`config.mk`:
```
export PLATFORM = ihp-sg13g2
export DESIGN_NAME = keypad_entry_unit_flat
export DESIGN_NICKNAME = d
export VERILOG_FILES = /design/src/rtl/keypad_entry_unit_if.sv /design/src/rtl/keypad_entry_unit.sv /design/src/flat_wrapper.sv
export SDC_FILE = /design/constraint.sdc
export NUM_CORES = 1
export LEC_CHECK = 0
export ABC_CLOCK_PERIOD_IN_PS = 7910
export BUFFER_PORTS_ARGS = -buffer_cell sg13g2_buf_2
export CORE_ASPECT_RATIO = 0.7
export CORE_MARGIN = 25
export CORE_UTILIZATION = 60
export CTS_CLUSTER_SIZE = 4
export DETAILED_ROUTE_END_ITERATION = 12
export PLACE_DENSITY = 0.78
export SYNTH_ARGS = -nofsm -noshare
export SYNTH_HDL_FRONTEND = slang
export SYNTH_SLANG_ARGS = --single-unit
```
`constraint.sdc`:
```
create_clock -name clk -period 7.91 [get_ports clk]
set_clock_uncertainty 0.2 [all_clocks]
set_input_delay 1.582 -clock clk [delete_from_list [all_inputs] [get_ports clk]]
set_output_delay 1.582 -clock clk [all_outputs]
set_load 0.05 [all_outputs]
```
`src/rtl/keypad_entry_unit_if.sv`:
```
// Value-request handshake between data_mem (master) and the keypad entry unit (slave).
interface keypad_entry_unit_if #(
  parameter int DATA_WIDTH = 32
) ();
  logic                  input_enable;
  logic                  input_complete;
  logic [DATA_WIDTH-1:0] input_data;

  modport master (output input_enable, input input_complete, input input_data);
  modport slave  (input input_enable, output input_complete, output input_data);
endinterface

```
`src/rtl/keypad_entry_unit.sv`:
```
// User-input front end: assembles signed/unsigned decimal numbers from keypad press
// events, offers a switch-input mode, and lets the user pause/resume the CPU.
module keypad_entry_unit #(
  parameter int DATA_WIDTH = 32,
  parameter int SWITCH_CNT = 24,
  parameter int MAX_DIGITS = 10,
  parameter bit SIGNED_EN  = 1'b1
) (
  input  logic                  clk,
  input  logic                  rst_n,
  input  logic [7:0]            key_coord,
  input  logic [SWITCH_CNT-1:0] switch_map,
  input  logic                  uart_complete,
  keypad_entry_unit_if.slave    mem_if,
  output logic                  switch_enable,
  output logic                  cpu_pause,
  output logic [3:0]            digit_count,
  output logic                  overflow,
  output logic                  negative
);

  // {row,col} codes of the non-digit keys.
  localparam logic [7:0] CODE_BACK   = 8'h7E;  // *
  localparam logic [7:0] CODE_ENTER  = 8'h7B;  // #
  localparam logic [7:0] CODE_PAUSE  = 8'hE7;  // A
  localparam logic [7:0] CODE_TOGGLE = 8'hD7;  // B
  localparam logic [7:0] CODE_CLEAR  = 8'hB7;  // C
  localparam logic [7:0] CODE_SIGN   = 8'h77;  // D

  // Extra 4 bits keep mag*10+d from wrapping before the range compare.
  localparam int EXT_W = DATA_WIDTH + 4;
  localparam logic [EXT_W-1:0] MAG_LIMIT = SIGNED_EN ? ((EXT_W'(1) << (DATA_WIDTH - 1)) - EXT_W'(1))
                                                     : ((EXT_W'(1) << DATA_WIDTH) - EXT_W'(1));

  typedef enum logic [1:0] {ST_BLOCK, ST_SWITCH, ST_KEYPAD, ST_HALT} state_e;
  typedef enum logic [2:0] {
    KEY_NONE, KEY_DIGIT, KEY_BACK, KEY_ENTER, KEY_PAUSE, KEY_TOGGLE, KEY_CLEAR, KEY_SIGN
  } key_kind_e;

  state_e                state_q, state_d;
  logic [DATA_WIDTH-1:0] mag_q, mag_d;
  logic [3:0]            digit_count_q, digit_count_d;
  logic                  overflow_q, overflow_d;
  logic                  negative_q, negative_d;
  logic                  switch_enable_q, switch_enable_d;
  logic                  cpu_pause_q, cpu_pause_d;
  logic                  input_complete_q, input_complete_d;
  logic [7:0]            key_prev_q, key_prev_d;

  key_kind_e             key_kind;
  logic [3:0]            key_digit;
  logic                  key_press;
  logic [EXT_W-1:0]      mag_ext_next;

  // Classify the current key code; a held key only acts on its first sample.
  always_comb begin
    // NOTE: every variable assigned in always_comb gets a default first, so no path infers a latch.
    key_kind  = KEY_NONE;
    key_digit = 4'd0;
    unique case (key_coord)
      8'h7D: begin key_kind = KEY_DIGIT; key_digit = 4'd0; end
      8'hEE: begin key_kind = KEY_DIGIT; key_digit = 4'd1; end
      8'hED: begin key_kind = KEY_DIGIT; key_digit = 4'd2; end
      8'hEB: begin key_kind = KEY_DIGIT; key_digit = 4'd3; end
      8'hDE: begin key_kind = KEY_DIGIT; key_digit = 4'd4; end
      8'hDD: begin key_kind = KEY_DIGIT; key_digit = 4'd5; end
      8'hDB: begin key_kind = KEY_DIGIT; key_digit = 4'd6; end
      8'hBE: begin key_kind = KEY_DIGIT; key_digit = 4'd7; end
      8'hBD: begin key_kind = KEY_DIGIT; key_digit = 4'd8; end
      8'hBB: begin key_kind = KEY_DIGIT; key_digit = 4'd9; end
      CODE_BACK:   key_kind = KEY_BACK;
      CODE_ENTER:  key_kind = KEY_ENTER;
      CODE_PAUSE:  key_kind = KEY_PAUSE;
      CODE_TOGGLE: key_kind = KEY_TOGGLE;
      CODE_CLEAR:  key_kind = KEY_CLEAR;
      CODE_SIGN:   key_kind = KEY_SIGN;
      default:     key_kind = KEY_NONE;
    endcase
  end

  assign key_press    = (key_coord != 8'h00) && (key_prev_q == 8'h00);
  assign mag_ext_next = {4'b0000, mag_q} * EXT_W'(10) + EXT_W'(key_digit);

  // Next-state and entry-register update for all four modes.
  always_comb begin
    state_d          = state_q;
    mag_d            = mag_q;
    digit_count_d    = digit_count_q;
    overflow_d       = overflow_q;
    negative_d       = negative_q;
    switch_enable_d  = switch_enable_q;
    cpu_pause_d      = cpu_pause_q;
    input_complete_d = input_complete_q;
    key_prev_d       = key_coord;

    unique case (state_q)
      ST_BLOCK: begin
        if (key_press && key_kind == KEY_PAUSE) begin
          state_d     = ST_HALT;
          cpu_pause_d = 1'b1;
        end else if (mem_if.input_enable) begin
          mag_d            = '0;
          digit_count_d    = 4'd0;
          overflow_d       = 1'b0;
          negative_d       = 1'b0;
          input_complete_d = 1'b0;
          state_d          = switch_enable_q ? ST_SWITCH : ST_KEYPAD;
        end
      end

      ST_SWITCH, ST_KEYPAD: begin
        if (!mem_if.input_enable) begin
          // Entry abandoned by data_mem; completion flag left as it was.
          state_d = ST_BLOCK;
        end else if (key_press) begin
          unique case (key_kind)
            KEY_TOGGLE: begin
              state_d         = (state_q == ST_SWITCH) ? ST_KEYPAD : ST_SWITCH;
              switch_enable_d = (state_q == ST_KEYPAD);
            end
            KEY_ENTER: begin
              state_d          = ST_BLOCK;
              input_complete_d = 1'b1;
              digit_count_d    = 4'd0;
            end
            KEY_PAUSE: begin
              state_d          = ST_HALT;
              input_complete_d = 1'b1;
              cpu_pause_d      = 1'b1;
              digit_count_d    = 4'd0;
            end
            KEY_DIGIT: begin
              if (state_q == ST_KEYPAD) begin
                if (digit_count_q == 4'(MAX_DIGITS) || mag_ext_next > MAG_LIMIT) begin
                  overflow_d = 1'b1;
                end else begin
                  mag_d         = mag_ext_next[DATA_WIDTH-1:0];
                  digit_count_d = digit_count_q + 4'd1;
                  overflow_d    = 1'b0;
                end
              end
            end
            KEY_BACK: begin
              if (state_q == ST_KEYPAD) begin
                if (digit_count_q != 4'd0) begin
                  mag_d         = mag_q / DATA_WIDTH'(10);
                  digit_count_d = digit_count_q - 4'd1;
                end
                overflow_d = 1'b0;
              end
            end
            KEY_CLEAR: begin
              if (state_q == ST_KEYPAD) begin
                mag_d         = '0;
                digit_count_d = 4'd0;
                negative_d    = 1'b0;
                overflow_d    = 1'b0;
              end
            end
            KEY_SIGN: begin
              if (state_q == ST_KEYPAD && SIGNED_EN) negative_d = ~negative_q;
            end
            default: ;
          endcase
        end
      end

      ST_HALT: begin
        if (key_press && key_kind == KEY_PAUSE && uart_complete) begin
          state_d     = ST_BLOCK;
          cpu_pause_d = 1'b0;
        end
      end

      default: state_d = ST_BLOCK;
    endcase
  end

  // State and entry registers; asynchronous reset returns everything to idle.
  always_ff @(posedge clk or negedge rst_n) begin
    // NOTE: sequential state uses non-blocking assignments so every flop samples pre-edge values.
    if (!rst_n) begin
      state_q          <= ST_BLOCK;
      mag_q            <= '0;
      digit_count_q    <= 4'd0;
      overflow_q       <= 1'b0;
      negative_q       <= 1'b0;
      switch_enable_q  <= 1'b0;
      cpu_pause_q      <= 1'b0;
      input_complete_q <= 1'b0;
      key_prev_q       <= 8'h00;
    end else begin
      state_q          <= state_d;
      mag_q            <= mag_d;
      digit_count_q    <= digit_count_d;
      overflow_q       <= overflow_d;
      negative_q       <= negative_d;
      switch_enable_q  <= switch_enable_d;
      cpu_pause_q      <= cpu_pause_d;
      input_complete_q <= input_complete_d;
      key_prev_q       <= key_prev_d;
    end
  end

  assign mem_if.input_data     = switch_enable_q ? DATA_WIDTH'(switch_map)
                               : (negative_q ? (DATA_WIDTH'(0) - mag_q) : mag_q);
  assign mem_if.input_complete = input_complete_q;
  assign switch_enable         = switch_enable_q;
  assign cpu_pause             = cpu_pause_q;
  assign digit_count           = digit_count_q;
  assign overflow              = overflow_q;
  assign negative              = negative_q;

endmodule

```
`src/flat_wrapper.sv`:
```
// flat-port wrapper written by rule: the top's interface ports become plain ports
module keypad_entry_unit_flat 
#(
  parameter int DATA_WIDTH = 32,
  parameter int SWITCH_CNT = 24,
  parameter int MAX_DIGITS = 10,
  parameter bit SIGNED_EN  = 1'b1
)
  (clk, rst_n, key_coord, switch_map, uart_complete, switch_enable, cpu_pause, digit_count, overflow, negative, mem_if_input_enable, mem_if_input_complete, mem_if_input_data);
  keypad_entry_unit_if #(.DATA_WIDTH(DATA_WIDTH)) mem_if_i ();
  input  logic clk;
  input  logic rst_n;
  input  logic [7:0] key_coord;
  input  logic [SWITCH_CNT-1:0] switch_map;
  input  logic uart_complete;
  output logic switch_enable;
  output logic cpu_pause;
  output logic [3:0] digit_count;
  output logic overflow;
  output logic negative;
  input wire logic [$bits(mem_if_i.input_enable)-1:0] mem_if_input_enable;
  output wire logic [$bits(mem_if_i.input_complete)-1:0] mem_if_input_complete;
  output wire logic [$bits(mem_if_i.input_data)-1:0] mem_if_input_data;
  assign mem_if_i.input_enable = mem_if_input_enable;
  assign mem_if_input_complete = mem_if_i.input_complete;
  assign mem_if_input_data = mem_if_i.input_data;
  keypad_entry_unit #(.DATA_WIDTH(DATA_WIDTH), .SWITCH_CNT(SWITCH_CNT), .MAX_DIGITS(MAX_DIGITS), .SIGNED_EN(SIGNED_EN)) u_core (.clk(clk), .rst_n(rst_n), .key_coord(key_coord), .switch_map(switch_map), .uart_complete(uart_complete), .mem_if(mem_if_i), .switch_enable(switch_enable), .cpu_pause(cpu_pause), .digit_count(digit_count), .overflow(overflow), .negative(negative));
endmodule
```
# Word-level counts from Yosys, hierarchy flattened

Cells that the tools add are included.

Add/subtract/negate cells: 4
Div/mod/pow operators: 1
Multipliers: 1
Equality and inequality tests: 49
$lt $le $gt $ge: 1
Mux-type cells: 59
Reduce and logical (&&, ||, !) cells: 21
Bitwise gates (word level): 1

Operators by type and width:

| kind                                                  | count |
|---|---|
| two-way mux 32 bit                                    | 11 |
| == test 8 bit, second input constant                  | 12 |
| one-hot mux 32 bit (3 select lines)                   | 1 |
| one-hot mux 32 bit (2 select lines)                   | 1 |
| adder 36 x 4 -> 36 bit                                | 1 |
| > comparator 36 x 31 -> 1 bit, second input constant  | 1 |
| two-way mux 4 bit                                     | 9 |
| one-hot mux 4 bit (9 select lines)                    | 1 |
| multiplier 32 x 3 -> 35 bit, second input constant    | 1 |
| divider 32 x 4 -> 32 bit, second input constant       | 1 |
| == test 8 x 7 -> 1 bit, second input constant         | 4 |
| subtractor 1 x 32 -> 32 bit, first input constant     | 1 |
| inequality test 3 x 2 -> 1 bit, second input constant | 9 |
| AND reduction 11 bit                                  | 2 |
| one-hot mux 3 bit (7 select lines)                    | 1 |
| two-way mux 1 bit                                     | 18 |
| one-hot mux 4 bit (4 select lines)                    | 1 |
| AND reduction 8 bit                                   | 2 |
| two-way mux 2 bit                                     | 7 |
| == test 3 bit, second input constant                  | 4 |
| one-hot mux 2 bit (3 select lines)                    | 2 |
| inequality test 5 x 2 -> 1 bit, second input constant | 2 |
| one-hot mux 1 bit (2 select lines)                    | 5 |
| OR reduction 10 bit                                   | 1 |
| other kinds (26)                                      | 39 |

Register bits: 51
Output and inout bits: 41
Bits of input ports: 36
Word-level logic and storage cells: 146

# Depth between registers and ports, before layout

Gate-level depths: netlist of the first run.

Depth after elaboration: 11
Depth in mapped cells: 53
Depth with buffers taken out: 31

# Worst setup path before layout of the first run

Ideal clock, no wire load.

Path kind: input to register
Start: in key_coord[1]
End: reg u_core.mag_q[3]
Data required time: 7588 ps
Path slack: 1929 ps
Arrival time: 5658 ps
Path buffers: 8
Setup time: 122 ps
Cell stages on the path: 37
Cells stage by stage: buf_1 -> xor2_1 -> nand4_1 -> o21ai_1 -> buf_1 -> nand4_1 -> a21oi_1 -> o21ai_1 -> or3_1 -> buf_1 -> nand2b_1 -> or4_1 -> or2_1 -> or2_1 -> buf_1 -> nand3b_1 -> nand2b_1 -> or2_1 -> buf_1 -> nor3_1 -> and3_1 -> nand2_1 -> nor2_1 -> and3_1 -> nand2_1 -> or3_1 -> buf_1 -> nor3_1 -> a22oi_1 -> nand3_1 -> a21oi_1 -> nor2b_1 -> a21oi_1 -> nand2_1 -> buf_4 -> buf_1 -> mux2_1

Longest elaborated chain between the ends: 9
Elaborated cells on any way between the ends: 44
Those cells by class: 1 x add/sub; 1 x order compare; 28 x eq/ne; 8 x mux; 6 x reduce/logical

Ends and longest elaborated chain:

| what                                                                           | RTL line                 | RTL |
|---|---|---|
| from (decl)                                                                    | flat_wrapper.sv:13       | `input logic [7:0] key_coord;` |
| parallel branches: the longest is 9 deep, another holds adder 36 x 4 -> 36 bit | -                        |  |
| to (signal assigned)                                                           | keypad_entry_unit.sv:194 | `mag_q <= mag_d;` |
| to (decl)                                                                      | keypad_entry_unit.sv:41  | `logic [DATA_WIDTH-1:0] mag_q, mag_d;` |

Several ways; the timed one is not identified. The select of a mux whose other input is x is not followed.
A chain may end at the register's enable or synchronous reset.

# Final worst setup path of the first run

Start: reg u_core.mag_q[31]
End: reg u_core.mag_q[1]

Longest elaborated chain between the ends: 7
Elaborated cells on any way between the ends: 13
Those cells by class: 1 x add/sub; 1 x mul; 1 x div; 1 x order compare; 1 x eq/ne; 6 x mux; 2 x reduce/logical

Ends and longest elaborated chain:

| what                                | RTL line                 | RTL |
|---|---|---|
| divider 32 x 4 -> 32 bit            | keypad_entry_unit.sv:146 | `mag_d = mag_q / DATA_WIDTH'(10);` |
| two-way mux 32 bit                  | keypad_entry_unit.sv:145 | `if (digit_count_q != 4'd0) begin` |
| two-way mux 32 bit                  | keypad_entry_unit.sv:144 | `if (state_q == ST_KEYPAD) begin` |
| one-hot mux 32 bit (3 select lines) | keypad_entry_unit.sv:116 | `unique case (key_kind)` |
| two-way mux 32 bit                  | keypad_entry_unit.sv:115 | `end else if (key_press) begin` |
| two-way mux 32 bit                  | keypad_entry_unit.sv:112 | `if (!mem_if.input_enable) begin` |
| one-hot mux 32 bit (2 select lines) | keypad_entry_unit.sv:96  | `unique case (state_q)` |

Several ways; a longest one is shown, not always the timed one. The select of a mux whose other input is x is not followed.

==> results of run 1 <==
==> layer usage <==
| metal | up-vias | track usage |
|---|---|---|
| Metal4 | 35 | 0.000948 |
| Metal3 | 736 | 0.214 |
| Metal5 | - | 0.00100 |
| Metal2 | 6588 | 0.242 |
| Metal1 | 6895 | - |
==> worst max-delay path: cells and delay by family, from the launching register on <==
family | cells | cell delay (ns)
AO/OA/AOI/OAI | 13 | 2.05
XOR/XNOR | 1 | 0.10
buffers and inverters | 9 | 1.44
flip-flops | 1 | 0.27
multiplexers | 1 | 0.20
AND/OR/NAND/NOR | 16 | 3.06
==> what timing repair did <==
action / in CTS / in global routing
gates resized for setup: 0 / 1
endpoints found under the setup margin: 0 / 6
setup buffers: 0 / 32
==> cells in the mapped netlist, types with 2 or more instances <==
cell and n:
a221oi_1 76, mux2_1 19, a21oi_2 7, dfrbpq_1 51, inv_2 4, o21ai_1 207, nand4_1 64, and3_1 27
nand2_1 223, nand3b_1 10, nand2_2 7, nor2b_1 19, a21o_1 38, nor3_2 6, xor2_1 46, a22oi_1 46
or4_1 9, buf_4 64, buf_8 21, nand3_1 91, buf_16 9, inv_1 45, nor2_1 176, or3_1 19
buf_2 47, and4_1 29, and2_1 38, or2_1 25, nor2_2 15, and2_2 2, nor4_1 29, xnor2_1 92
nor4_2 6, buf_1 136, a21oi_1 131, nand2b_1 40, nor3_1 63
==> worst min-delay path by stage <==
stage,startpoint,to,cells past startpoint
after floorplan,u_core.cpu_pause,u_core.cpu_pause,2
after global routing,u_core.cpu_pause,u_core.cpu_pause,2
after global placement,u_core.cpu_pause,u_core.cpu_pause,2
after CTS,u_core.cpu_pause,u_core.cpu_pause,2
final,u_core.cpu_pause,u_core.cpu_pause,2
after detailed placement,u_core.cpu_pause,u_core.cpu_pause,2
==> registers in the layout, indices dropped and copies added (netlist names) <==
register	count
u_core.key_prev_q	8
u_core.negative	1
u_core.overflow	1
u_core.mag_q	32
u_core.state_q	2
u_core.cpu_pause	1
u_core.digit_count	4
u_core.mem_if.input_complete	1
u_core.switch_enable	1
==> metrics by stage <==
step           TNS [ns]  setup WS, ns  std cells
3_5_place_dp          0         0.156       1941
5_1_grt          -0.128       -0.0728       1987
2_1_floorplan         0          1.93       1940
3_3_place_gp          0         0.640       1941
6_report              0         0.433       1987
4_1_cts               0         0.141       1955
==> area by class of cell <==
type | count | area [µm²] | area share
Clock inverter | 5 | 27.2 | 0.00128
Inverter | 49 | 274 | 0.0129
Multi-Input combinational cell | 1563 | 15800 | 0.743
Timing Repair Buffer | 310 | 2450 | 0.115
Clock buffer | 9 | 212 | 0.00998
Sequential cell | 51 | 2500 | 0.117
==> cell usage in the layout (no fill, tap or decap), types with 2 or more instances in the layout <==
cell type,count
nand2b_1,40
nand2_2,7
nand2_1,223
buf_2,85
a22oi_1,46
a21o_1,38
mux2_1,19
nand4_1,64
or4_1,9
nand3_1,91
nand3b_1,10
nor3_1,62
nor2_2,15
xnor2_1,92
nor2_1,176
xor2_1,46
dfrbpq_1,51
or3_1,19
buf_8,10
or2_1,25
o21ai_1,207
nor4_1,29
inv_1,50
inv_2,4
and3_1,27
buf_4,4
a21oi_2,7
and2_1,38
and4_1,29
nor3_2,7
and2_2,2
nor4_2,6
buf_1,220
nor2b_1,19
a21oi_1,131
a221oi_1,76
==> cell families (layout without fill, tap and decap cells) <==
group | Yosys count | count (layout) | synth area share
compound gates | 506 | 506 | 0.241
mux | 19 | 19 | 0.0158
xor+xnor | 138 | 138 | 0.0918
flops | 51 | 51 | 0.114
simple gates | 900 | 900 | 0.375
buf+inv | 326 | 373 | 0.161
==> impl_results.md, run 1 <==
- Initial antenna violation count: 0
- Post-route ant nets: 0
- Finished Core Util: 0.603
- Post-Route WL: 53100 µm
- First-pass GRT wire length: around 83000 µm
- # diodes: 0
- Total iterations of the first detailed-routing run: 5
- Clock tree buffer depth: 2
- Critical path required time: 7.75 ns
- Mapped Nets: approximately 2k
- Max H-tree Level: 3
- Register area share after synthesis: 0.114
- CP Launch Type: flip-flop
- Main flop type after synthesis: dfrbpq_1
- Share of cells above drive strength 1: 0.0755
- Largest net degree at the start of global routing: 9
- Max-cap violations: 0
- Core Area: approximately 35000 µm²
- Top routing layer in use: Metal5
- DR vias/cell: 7.17
- Initial Utilization: 0.619
- Critical Path Fanout Max: 8
- Die Y: about 210 µm
- Max transition margin: 0.820
- # fillers: roughly 2.0k
- Max-fanout violation count: 0
- TritonCTS clock tree: built
- Metal2 Routed Length: about 23000 µm
- Yosys top cell area share: 0.114
- Site Rows: 41
- GRT Total Usage: 0.114
- Fin. Hold Viols: 0
- Crit path DAT: between 7 and 8 ns
- Slew @ Worst Pin: between 0.4 and 0.5 ns
- Synth cell types: 40
- Root Driver: buf_8
- Reg2Reg Setup Slack: around 0.43 ns
- P&R area growth vs syn: -2.52%
- Ys Warns: 1
- 1st-iter DRT viols: 1228
- Nets@finish: between 2k and 2.5k
- Vias post-DR: 14.3k
- Synth top area cells: dfrbpq_1, o21ai_1, nand2_1
- CP endpoint: u_core.mag_q[1]
- Critical path's slowest cell: nand3b_1
- Final period util: 0.945
- I/O Buffers: 76
- Dpl hpwl: roughly 43000 µm
- Crit path kind: flip-flop to flip-flop
- Setup violators final: 0
- Cts bufs inserted: 9
- Metal3 WL: roughly 27000 µm
- Achievable clock frequency: between 0.1 and 0.15 GHz
- GRT overflow: 0
- Vias in the first global route: 13.5k
- Chip width: around 280 µm
- Syn avg cell area: approximately 11 µm²
- Leading area contributor after synthesis: dfrbpq_1
- Final GP Congestion: between 0.5 and 0.6
- DP Area: 20700 µm²
- Worst-Skew Late Latency: roughly 0.18 ns
- Critical path's most frequent cell: buf_1
- Final count of pins violating max slew: 0
- # hold bufs at CTS: 0
- Total clock sinks: between 50 and 60
- Seq cells post-synth: just over 50
- Fin crit period: 7.48 ns
- Outcome: complete, no violations
- Hold slack: about 0.12 ns
- Critical Path Source: u_core.mag_q[31]
- Metal4 wire length: slightly below 3000 µm
- # DRC: 0
- Crit path largest cell delay: 0.31 ns
- Post-synthesis cell count: between 1.5k and 2k
- Netlist area before placement: 21800 µm²
- Wire per inst: about 27 µm
- Worst Reg-to-Reg Cells: 40
- Setup crit end kind: flip-flop
- Total die area: ~58000 µm²
- Class of the worst hold path: flip-flop to flip-flop
- FF-to-FF Start: u_core.mag_q[31]
- Tap Cells: 0
- Reg clk slew, reported paths: 0.03 ns
- Final non-filler cell area: approximately 21000 µm²
- Worst r2r dst: u_core.mag_q[1]
- # IOs: between 70 and 80
Power of run 1 is left out: the tool's default activity adds up to more than one toggle a clock period on the data nets, which glitch-free logic cannot reach.
==> run 2, diff against run 1 <==
--- a/config.mk
+++ b/config.mk
@@ -5,6 +5,7 @@
 export SDC_FILE = /design/constraint.sdc
 export NUM_CORES = 1
 export LEC_CHECK = 0
+export ABC_AREA = 1
 export ABC_CLOCK_PERIOD_IN_PS = 7910
 export BUFFER_PORTS_ARGS = -buffer_cell sg13g2_buf_2
 export CORE_ASPECT_RATIO = 0.7
@@ -12,7 +13,7 @@
 export CORE_UTILIZATION = 60
 export CTS_CLUSTER_SIZE = 4
 export DETAILED_ROUTE_END_ITERATION = 12
-export PLACE_DENSITY = 0.78
+export PLACE_DENSITY = 0.8
 export SYNTH_ARGS = -nofsm -noshare
 export SYNTH_HDL_FRONTEND = slang
 export SYNTH_SLANG_ARGS = --single-unit
==> run 2 against run 1 <==
Net effect: the flow now finishes with violations (negative setup slack); synthesized area is 37% lower; cell count is 19% lower; via count is 33% lower; worst setup slack worse by 1.7 ns; critical endpoint is now u_core.mag_q[0]; core utilization is 11 points higher; critical path depth is 53 higher; final area is 25% lower; die area is 30% lower; register-to-register slack worse by 1.7 ns; fmax is 19% lower; highest routed layer unchanged; sequential share of layout area is 3.9 points higher.
==> impl_results.md, run 2 <==
- Critical Path Fanout Max: 5
- Site Rows: 33
- Nets@finish: between 1.5k and 2k
- Leading area contributor after synthesis: dfrbpq_1
- Dpl ws: -0.863 ns
- FF-to-FF Start: u_core.mag_q[29]
- Min-delay src: u_core.overflow
- Ys Warns: 1
- Wire per inst: between 20 and 25 µm
- First-pass GRT wire length: between 50000 and 60000 µm
- CP Launch Type: flip-flop
- Total iterations of the first detailed-routing run: 5
- Max H-tree Level: 3
- Finished Core Util: 0.709
- Core Area: about 23000 µm²
- Metal4 wire length: 1930 µm
- Netlist area before placement: between 10000 and 15000 µm²
- Most frequent cells in the layout: buf_1, nand2_1, inv_1, nand3_1, nor2_1
- Max transition margin: 0.855
- Class of the worst hold path: flip-flop to flip-flop
- Total clock sinks: 51
- Metal3 WL: around 14000 µm
- Main flop type after synthesis: dfrbpq_1
- Multi-input gate area: about 9600 µm²
- Post-route ant nets: 0
- Dpl hpwl: 25500 µm
- Most common cell in the synthesized netlist: nand2_1
- GRT overflow: 0
- Yosys top cell area share: 0.180
- RSZ-0062 raised after global routing: yes
- Worst r2r dst: u_core.mag_q[0]
- Reg2Reg Setup Slack: -1.31 ns
- Root Driver: buf_8
- # diodes: 0
- Final count of pins violating max slew: 0
- Achievable clock frequency: ~0.11 GHz
- Max-cap violations: 0
- Number of flip-flops in the largest register: 32
- Finished Layout Cells: around 1.6k
- Chip width: ~230 µm
- Vias post-DR: between 9k and 10k
- I/O Buffers: 76
- Initial antenna violation count: 0
- Die Y: roughly 180 µm
- Seq cells post-synth: slightly above 50
- TritonCTS clock tree: built
- Worst Reg-to-Reg Cells: 93
- Commonest cells post-synth: nand2_1, inv_1, nand3_1
- Post-synthesis cell count: ~1.3k
- Syn avg cell area: between 10 and 15 µm²
- Final GP Congestion: around 0.5
- Setup crit end kind: flip-flop
- Fin. Hold Viols: 0
- Most common cell after layout, fill and taps aside: buf_1
- Clock tree buffer depth: 2
- Largest Register: u_core.mag_q
- Crit path largest cell delay: 0.21 ns
- Critical path's slowest cell: dfrbpq_2
- Tap Cells: 0
- DR vias/cell: between 5 and 6
- Initial Utilization: 0.614
- Placed cells: about 1.5k
- Mapped Nets: 1359
- Final WS setup: -1.31 ns
- Critical path required time: between 7 and 8 ns
- Post-Route WL: roughly 32000 µm
- Critical path's most frequent cell: nand3_1
- Vias in the first global route: ~9k
- Largest net degree at the start of global routing: 9
- Fin crit period: 9.22 ns
- Synth cell types: 35
- Register area: ~2500 µm²
- Max-fanout violation count: 0
- Metal2 Routed Length: about 17000 µm
- Final period util: 1.17
- Worst-Skew Late Latency: 0.18 ns
- Share of cells above drive strength 1: 0.135
- GRT Total Usage: 0.101
- Reg clk slew, reported paths: around 0.040 ns
- Hold Path Cell Cnt: 2
- Outcome: finished with violations
- Crit path DAT: 9.08 ns
- 1st-iter DRT viols: approximately 550
- Synth top area cells: dfrbpq_1, nand2_1, nand3_1
- Slew @ Worst Pin: 0.363 ns
- Failing checks: negative setup slack
- # DRC: 0
- Setup violators final: 6
- Register area share after synthesis: 0.180
- Cts bufs inserted: 9
- P&R area growth vs syn: 15.5%
- Hold EP: u_core.overflow
- # fillers: 1287
- Crit path kind: flip-flop to flip-flop
- # IOs: slightly below 80
- Total die area: a little over 40000 µm²
## run 2: area by class of cell
| class | count | area share |
|---|---|---|
| Clock inverter | 5 | 0.00170 |
| Multi-Input combinational cell | 1027 | 0.598 |
| Clock buffer | 9 | 0.0133 |
| Sequential cell | 51 | 0.157 |
| Inverter | 184 | 0.0644 |
| Timing Repair Buffer | 342 | 0.166 |
## run 2: cell families (layout without fill, tap and decap cells)
logic type      after synthesis  after routing  synth area share
xor+xnor                     73             73            0.0765
buf+inv                     245            540             0.136
simple gates                731            731             0.452
flops                        51             51             0.180
compound gates              223            223             0.155
## run 2: worst max-delay path, delay by kind of cell, from the launching register on
family / cells / cell delay, ns
buffers and inverters: 12 / 1.09
AOI/OAI and AO/OA: 2 / 0.12
DFF: 1 / 0.21
and+or+nand+nor: 79 / 7.46
## run 2: per-layer routing
| metal | vias up | part of all wire | GRT usage |
|---|---|---|---|
| Metal5 | - | 0.0011 | 0 |
| Metal4 | 6 | 0.060 | 0.00225 |
| Metal3 | 373 | 0.42 | 0.158 |
| Metal2 | 4298 | 0.52 | 0.254 |
| Metal1 | 4909 | - | - |
## run 2: through the flow
stage | instance area (µm²) | hold slack, ns | TNS [ns]
6_report | 16000 | 0.0862 | -4.92
2_1_floorplan | 13900 | 0.111 | -0.00167
5_1_grt | 16000 | 0.106 | -10.50
4_1_cts | 15600 | 0.0905 | -2.01
3_3_place_gp | 15200 | 0.0889 | -0.465
3_5_place_dp | 15200 | 0.0815 | -2.59
## run 2: how the worst max path moves through the flow
| stage | cells past startpoint | from | slack (ns) | end |
|---|---|---|---|---|
| 2_1_floorplan | 94 | u_core.mag_q[29] | -0.002 | u_core.mag_q[1] |
| 3_3_place_gp | 101 | u_core.mag_q[29] | -0.23 | u_core.mag_q[1] |
| 3_5_place_dp | 98 | u_core.mag_q[29] | -0.86 | u_core.mag_q[0] |
| 4_1_cts | 95 | u_core.mag_q[30] | -0.71 | u_core.mag_q[0] |
| 5_1_grt | 92 | u_core.mag_q[29] | -2.17 | u_core.mag_q[0] |
| 6_report | 93 | u_core.mag_q[29] | -1.31 | u_core.mag_q[0] |
## run 2: repair_timing
item	4_1_cts	5_1_grt
gates resized for setup	6	25
setup endpoints to repair	5	8
hold buffers	0	0
pin swaps	22	67
setup buffers	28	42
Power of run 2 is left out for the same reason.
==> run 3, diff against run 2 <==
--- a/config.mk
+++ b/config.mk
@@ -6,14 +6,15 @@
 export NUM_CORES = 1
 export LEC_CHECK = 0
 export ABC_AREA = 1
-export ABC_CLOCK_PERIOD_IN_PS = 7910
 export BUFFER_PORTS_ARGS = -buffer_cell sg13g2_buf_2
 export CORE_ASPECT_RATIO = 0.7
 export CORE_MARGIN = 25
 export CORE_UTILIZATION = 60
+export CTS_BUF_LIST = sg13g2_buf_4 sg13g2_buf_8
 export CTS_CLUSTER_SIZE = 4
 export DETAILED_ROUTE_END_ITERATION = 12
 export PLACE_DENSITY = 0.8
+export REMOVE_ABC_BUFFERS = 1
 export SYNTH_ARGS = -nofsm -noshare
 export SYNTH_HDL_FRONTEND = slang
 export SYNTH_SLANG_ARGS = --single-unit
==> run 3 against run 2 <==
Net effect: flip-flop and latch count is the same; non-clock buffer count grew 3; via count shrank 1.3%; final area grew 0.11%; the run still ends with negative setup slack unresolved; clock-buffer cell count is the same; cell count grew 0.19%; die area is the same; register-to-register slack lost 0.06 ns; first-iteration DRC count grew 14%; critical path depth grew 10; global-route usage shrank 0.15 points; wire length grew 0.15%.
==> impl_results.md, run 3 (synthesized netlist as in run 2, its figures left out) <==
- CP Launch Type: flip-flop
- Fin crit period: about 9.3 ns
- Slew @ Worst Pin: around 0.34 ns
- Reg2Reg Setup Slack: -1.37 ns
- Die Y: ~180 µm
- Critical path's most frequent cell: nand2_2
- Class of the worst hold path: flip-flop to flip-flop
- Critical path's slowest cell: dfrbpq_2
- Crit path DAT: 9.13 ns
- First-pass GRT wire length: 51100 µm
- # DRC: 0
- Max-fanout violation count: 0
- Site Rows: 33
- Initial antenna violation count: 0
- RSZ-0062 raised after global routing: yes
- 1st-iter DRT viols: approximately 630
- # diodes: 0
- Total clock sinks: 51
- Share of cells above drive strength 1: 0.137
- Failing checks: negative setup slack
- Finished Core Util: 0.709
- Crit path kind: flip-flop to flip-flop
- Metal2 Routed Length: about 16000 µm
- Final WS setup: -1.37 ns
- Worst r2r dst: u_core.mag_q[0]
- Vias in the first global route: around 9k
- Nets@finish: 1654
- Setup crit end kind: flip-flop
- Critical path required time: 7.76 ns
- Finished Layout Cells: 1621
- Hold slack: just under 0.1 ns
- Reg clk slew, reported paths: approximately 0.030 ns
- CP endpoint: u_core.mag_q[0]
- Cts bufs inserted: 9
- Critical Path Source: u_core.mag_q[29]
- Total iterations of the first detailed-routing run: 5
- # hold bufs at CTS: 0
- Root Driver: buf_8
- Chip width: 232 µm
- DR vias/cell: between 5 and 6
- Max transition margin: 0.864
- Placed cells: about 1.5k
- TritonCTS clock tree: built
- Most common cell after layout, fill and taps aside: buf_1
- Setup violators final: 6
- Largest net degree at the start of global routing: 9
- Max-cap violations: 0
- I/O Buffers: 76
- FF-to-FF Start: u_core.mag_q[29]
- GRT Total Usage: 0.0992
- Final GP Congestion: a little under 0.5
- Crit path largest cell delay: between 0.2 and 0.25 ns
- Most frequent cells in the layout: buf_1, nand2_1, inv_1, nand3_1, nor2_1
- Wire per inst: between 20 and 25 µm
- Vias post-DR: approximately 9.5k
- Fin. Hold Viols: 0
- Clock tree buffer depth: 2
- Largest Register: u_core.mag_q
- Dpl hpwl: about 26000 µm
- # IOs: between 70 and 80
- Final count of pins violating max slew: 0
- Setup tns final: -5.24 ns
- # fillers: between 1k and 1.5k
- Total die area: around 40000 µm²
- Worst-Skew Late Latency: between 0.15 and 0.2 ns
- Post-Route WL: about 32000 µm
- Max H-tree Level: 3
- GRT overflow: 0
- Final period util: 1.17
- P&R area growth vs syn: 15.6%
- Initial Utilization: 0.614
- Metal4 wire length: approximately 1700 µm
- Outcome: finished with violations
- Tap Cells: 0
- Critical Path Fanout Max: 6
- Worst Reg-to-Reg Cells: a little over 100
- Number of flip-flops in the largest register: 32
- Achievable clock frequency: 0.108 GHz
- Metal3 WL: 14500 µm
- Core Area: roughly 23000 µm²
- Post-route ant nets: 0
[run 3: cell count changes in the layout (fill, tap and decap cells not counted), moves of 3 or more]
cell | previous run | this run
nor2_1 | 128 | 131
buf_2 | 83 | 91
nor2_2 | 6 | 3
buf_1 | 257 | 253
[run 3: worst min path at each step]
stage | from | endpoint | slack [ns] | cells past startpoint
6_report | u_core.overflow | u_core.overflow | 0.1 | 2
5_1_grt | u_core.mem_if.input_complete | u_core.mem_if.input_complete | 0.12 | 2
4_1_cts | u_core.overflow | u_core.overflow | 0.09 | 2
3_5_place_dp | u_core.overflow | u_core.overflow | 0.08 | 2
3_3_place_gp | u_core.overflow | u_core.overflow | 0.08 | 2
2_1_floorplan | u_core.state_q[1] | u_core.state_q[1] | 0.11 | 2
[run 3: layout make-up]
class                           instances  area [µm²]  area share
Sequential cell                        51        2500       0.156
Clock buffer                            9         212      0.0133
Timing Repair Buffer                  345        2690       0.168
Inverter                              184        1030      0.0642
Multi-Input combinational cell       1027        9560       0.597
Clock inverter                          5        27.2     0.00170
[run 3: metal layers]
| layer | track usage | share of wire |
|---|---|---|
| Metal2 | 0.241 | 0.50 |
| Metal3 | 0.163 | 0.45 |
| Metal4 | 0.00183 | 0.051 |
| Metal5 | 0 | 0.0014 |
[run 3: through the flow]
stage                     setup slack, ns  area (µm²)
after floorplan                    -0.144       13000
after global placement             -0.326       15200
after detailed placement            -1.01       15200
after CTS                          -0.858       15600
after global routing                -2.17       16000
final                               -1.37       16000
[run 3: repair_timing]
| action | 4_1_cts | 5_1_grt |
|---|---|---|
| hold endpoints to repair | 0 | 0 |
| setup buffers | 23 | 37 |
| endpoints found under the setup margin | 5 | 8 |
| pin swaps | 12 | 55 |
| gates resized for setup | 2 | 35 |
[run 3: worst max-delay path, delay by kind of cell, from the launching register on]
family | cells | cell delay (ns)
simple gates | 84 | 6.91
xor+xnor | 1 | 0.13
buf+inv | 14 | 1.29
compound gates | 4 | 0.39
flops | 1 | 0.21
Power of run 3 is left out for the same reason.
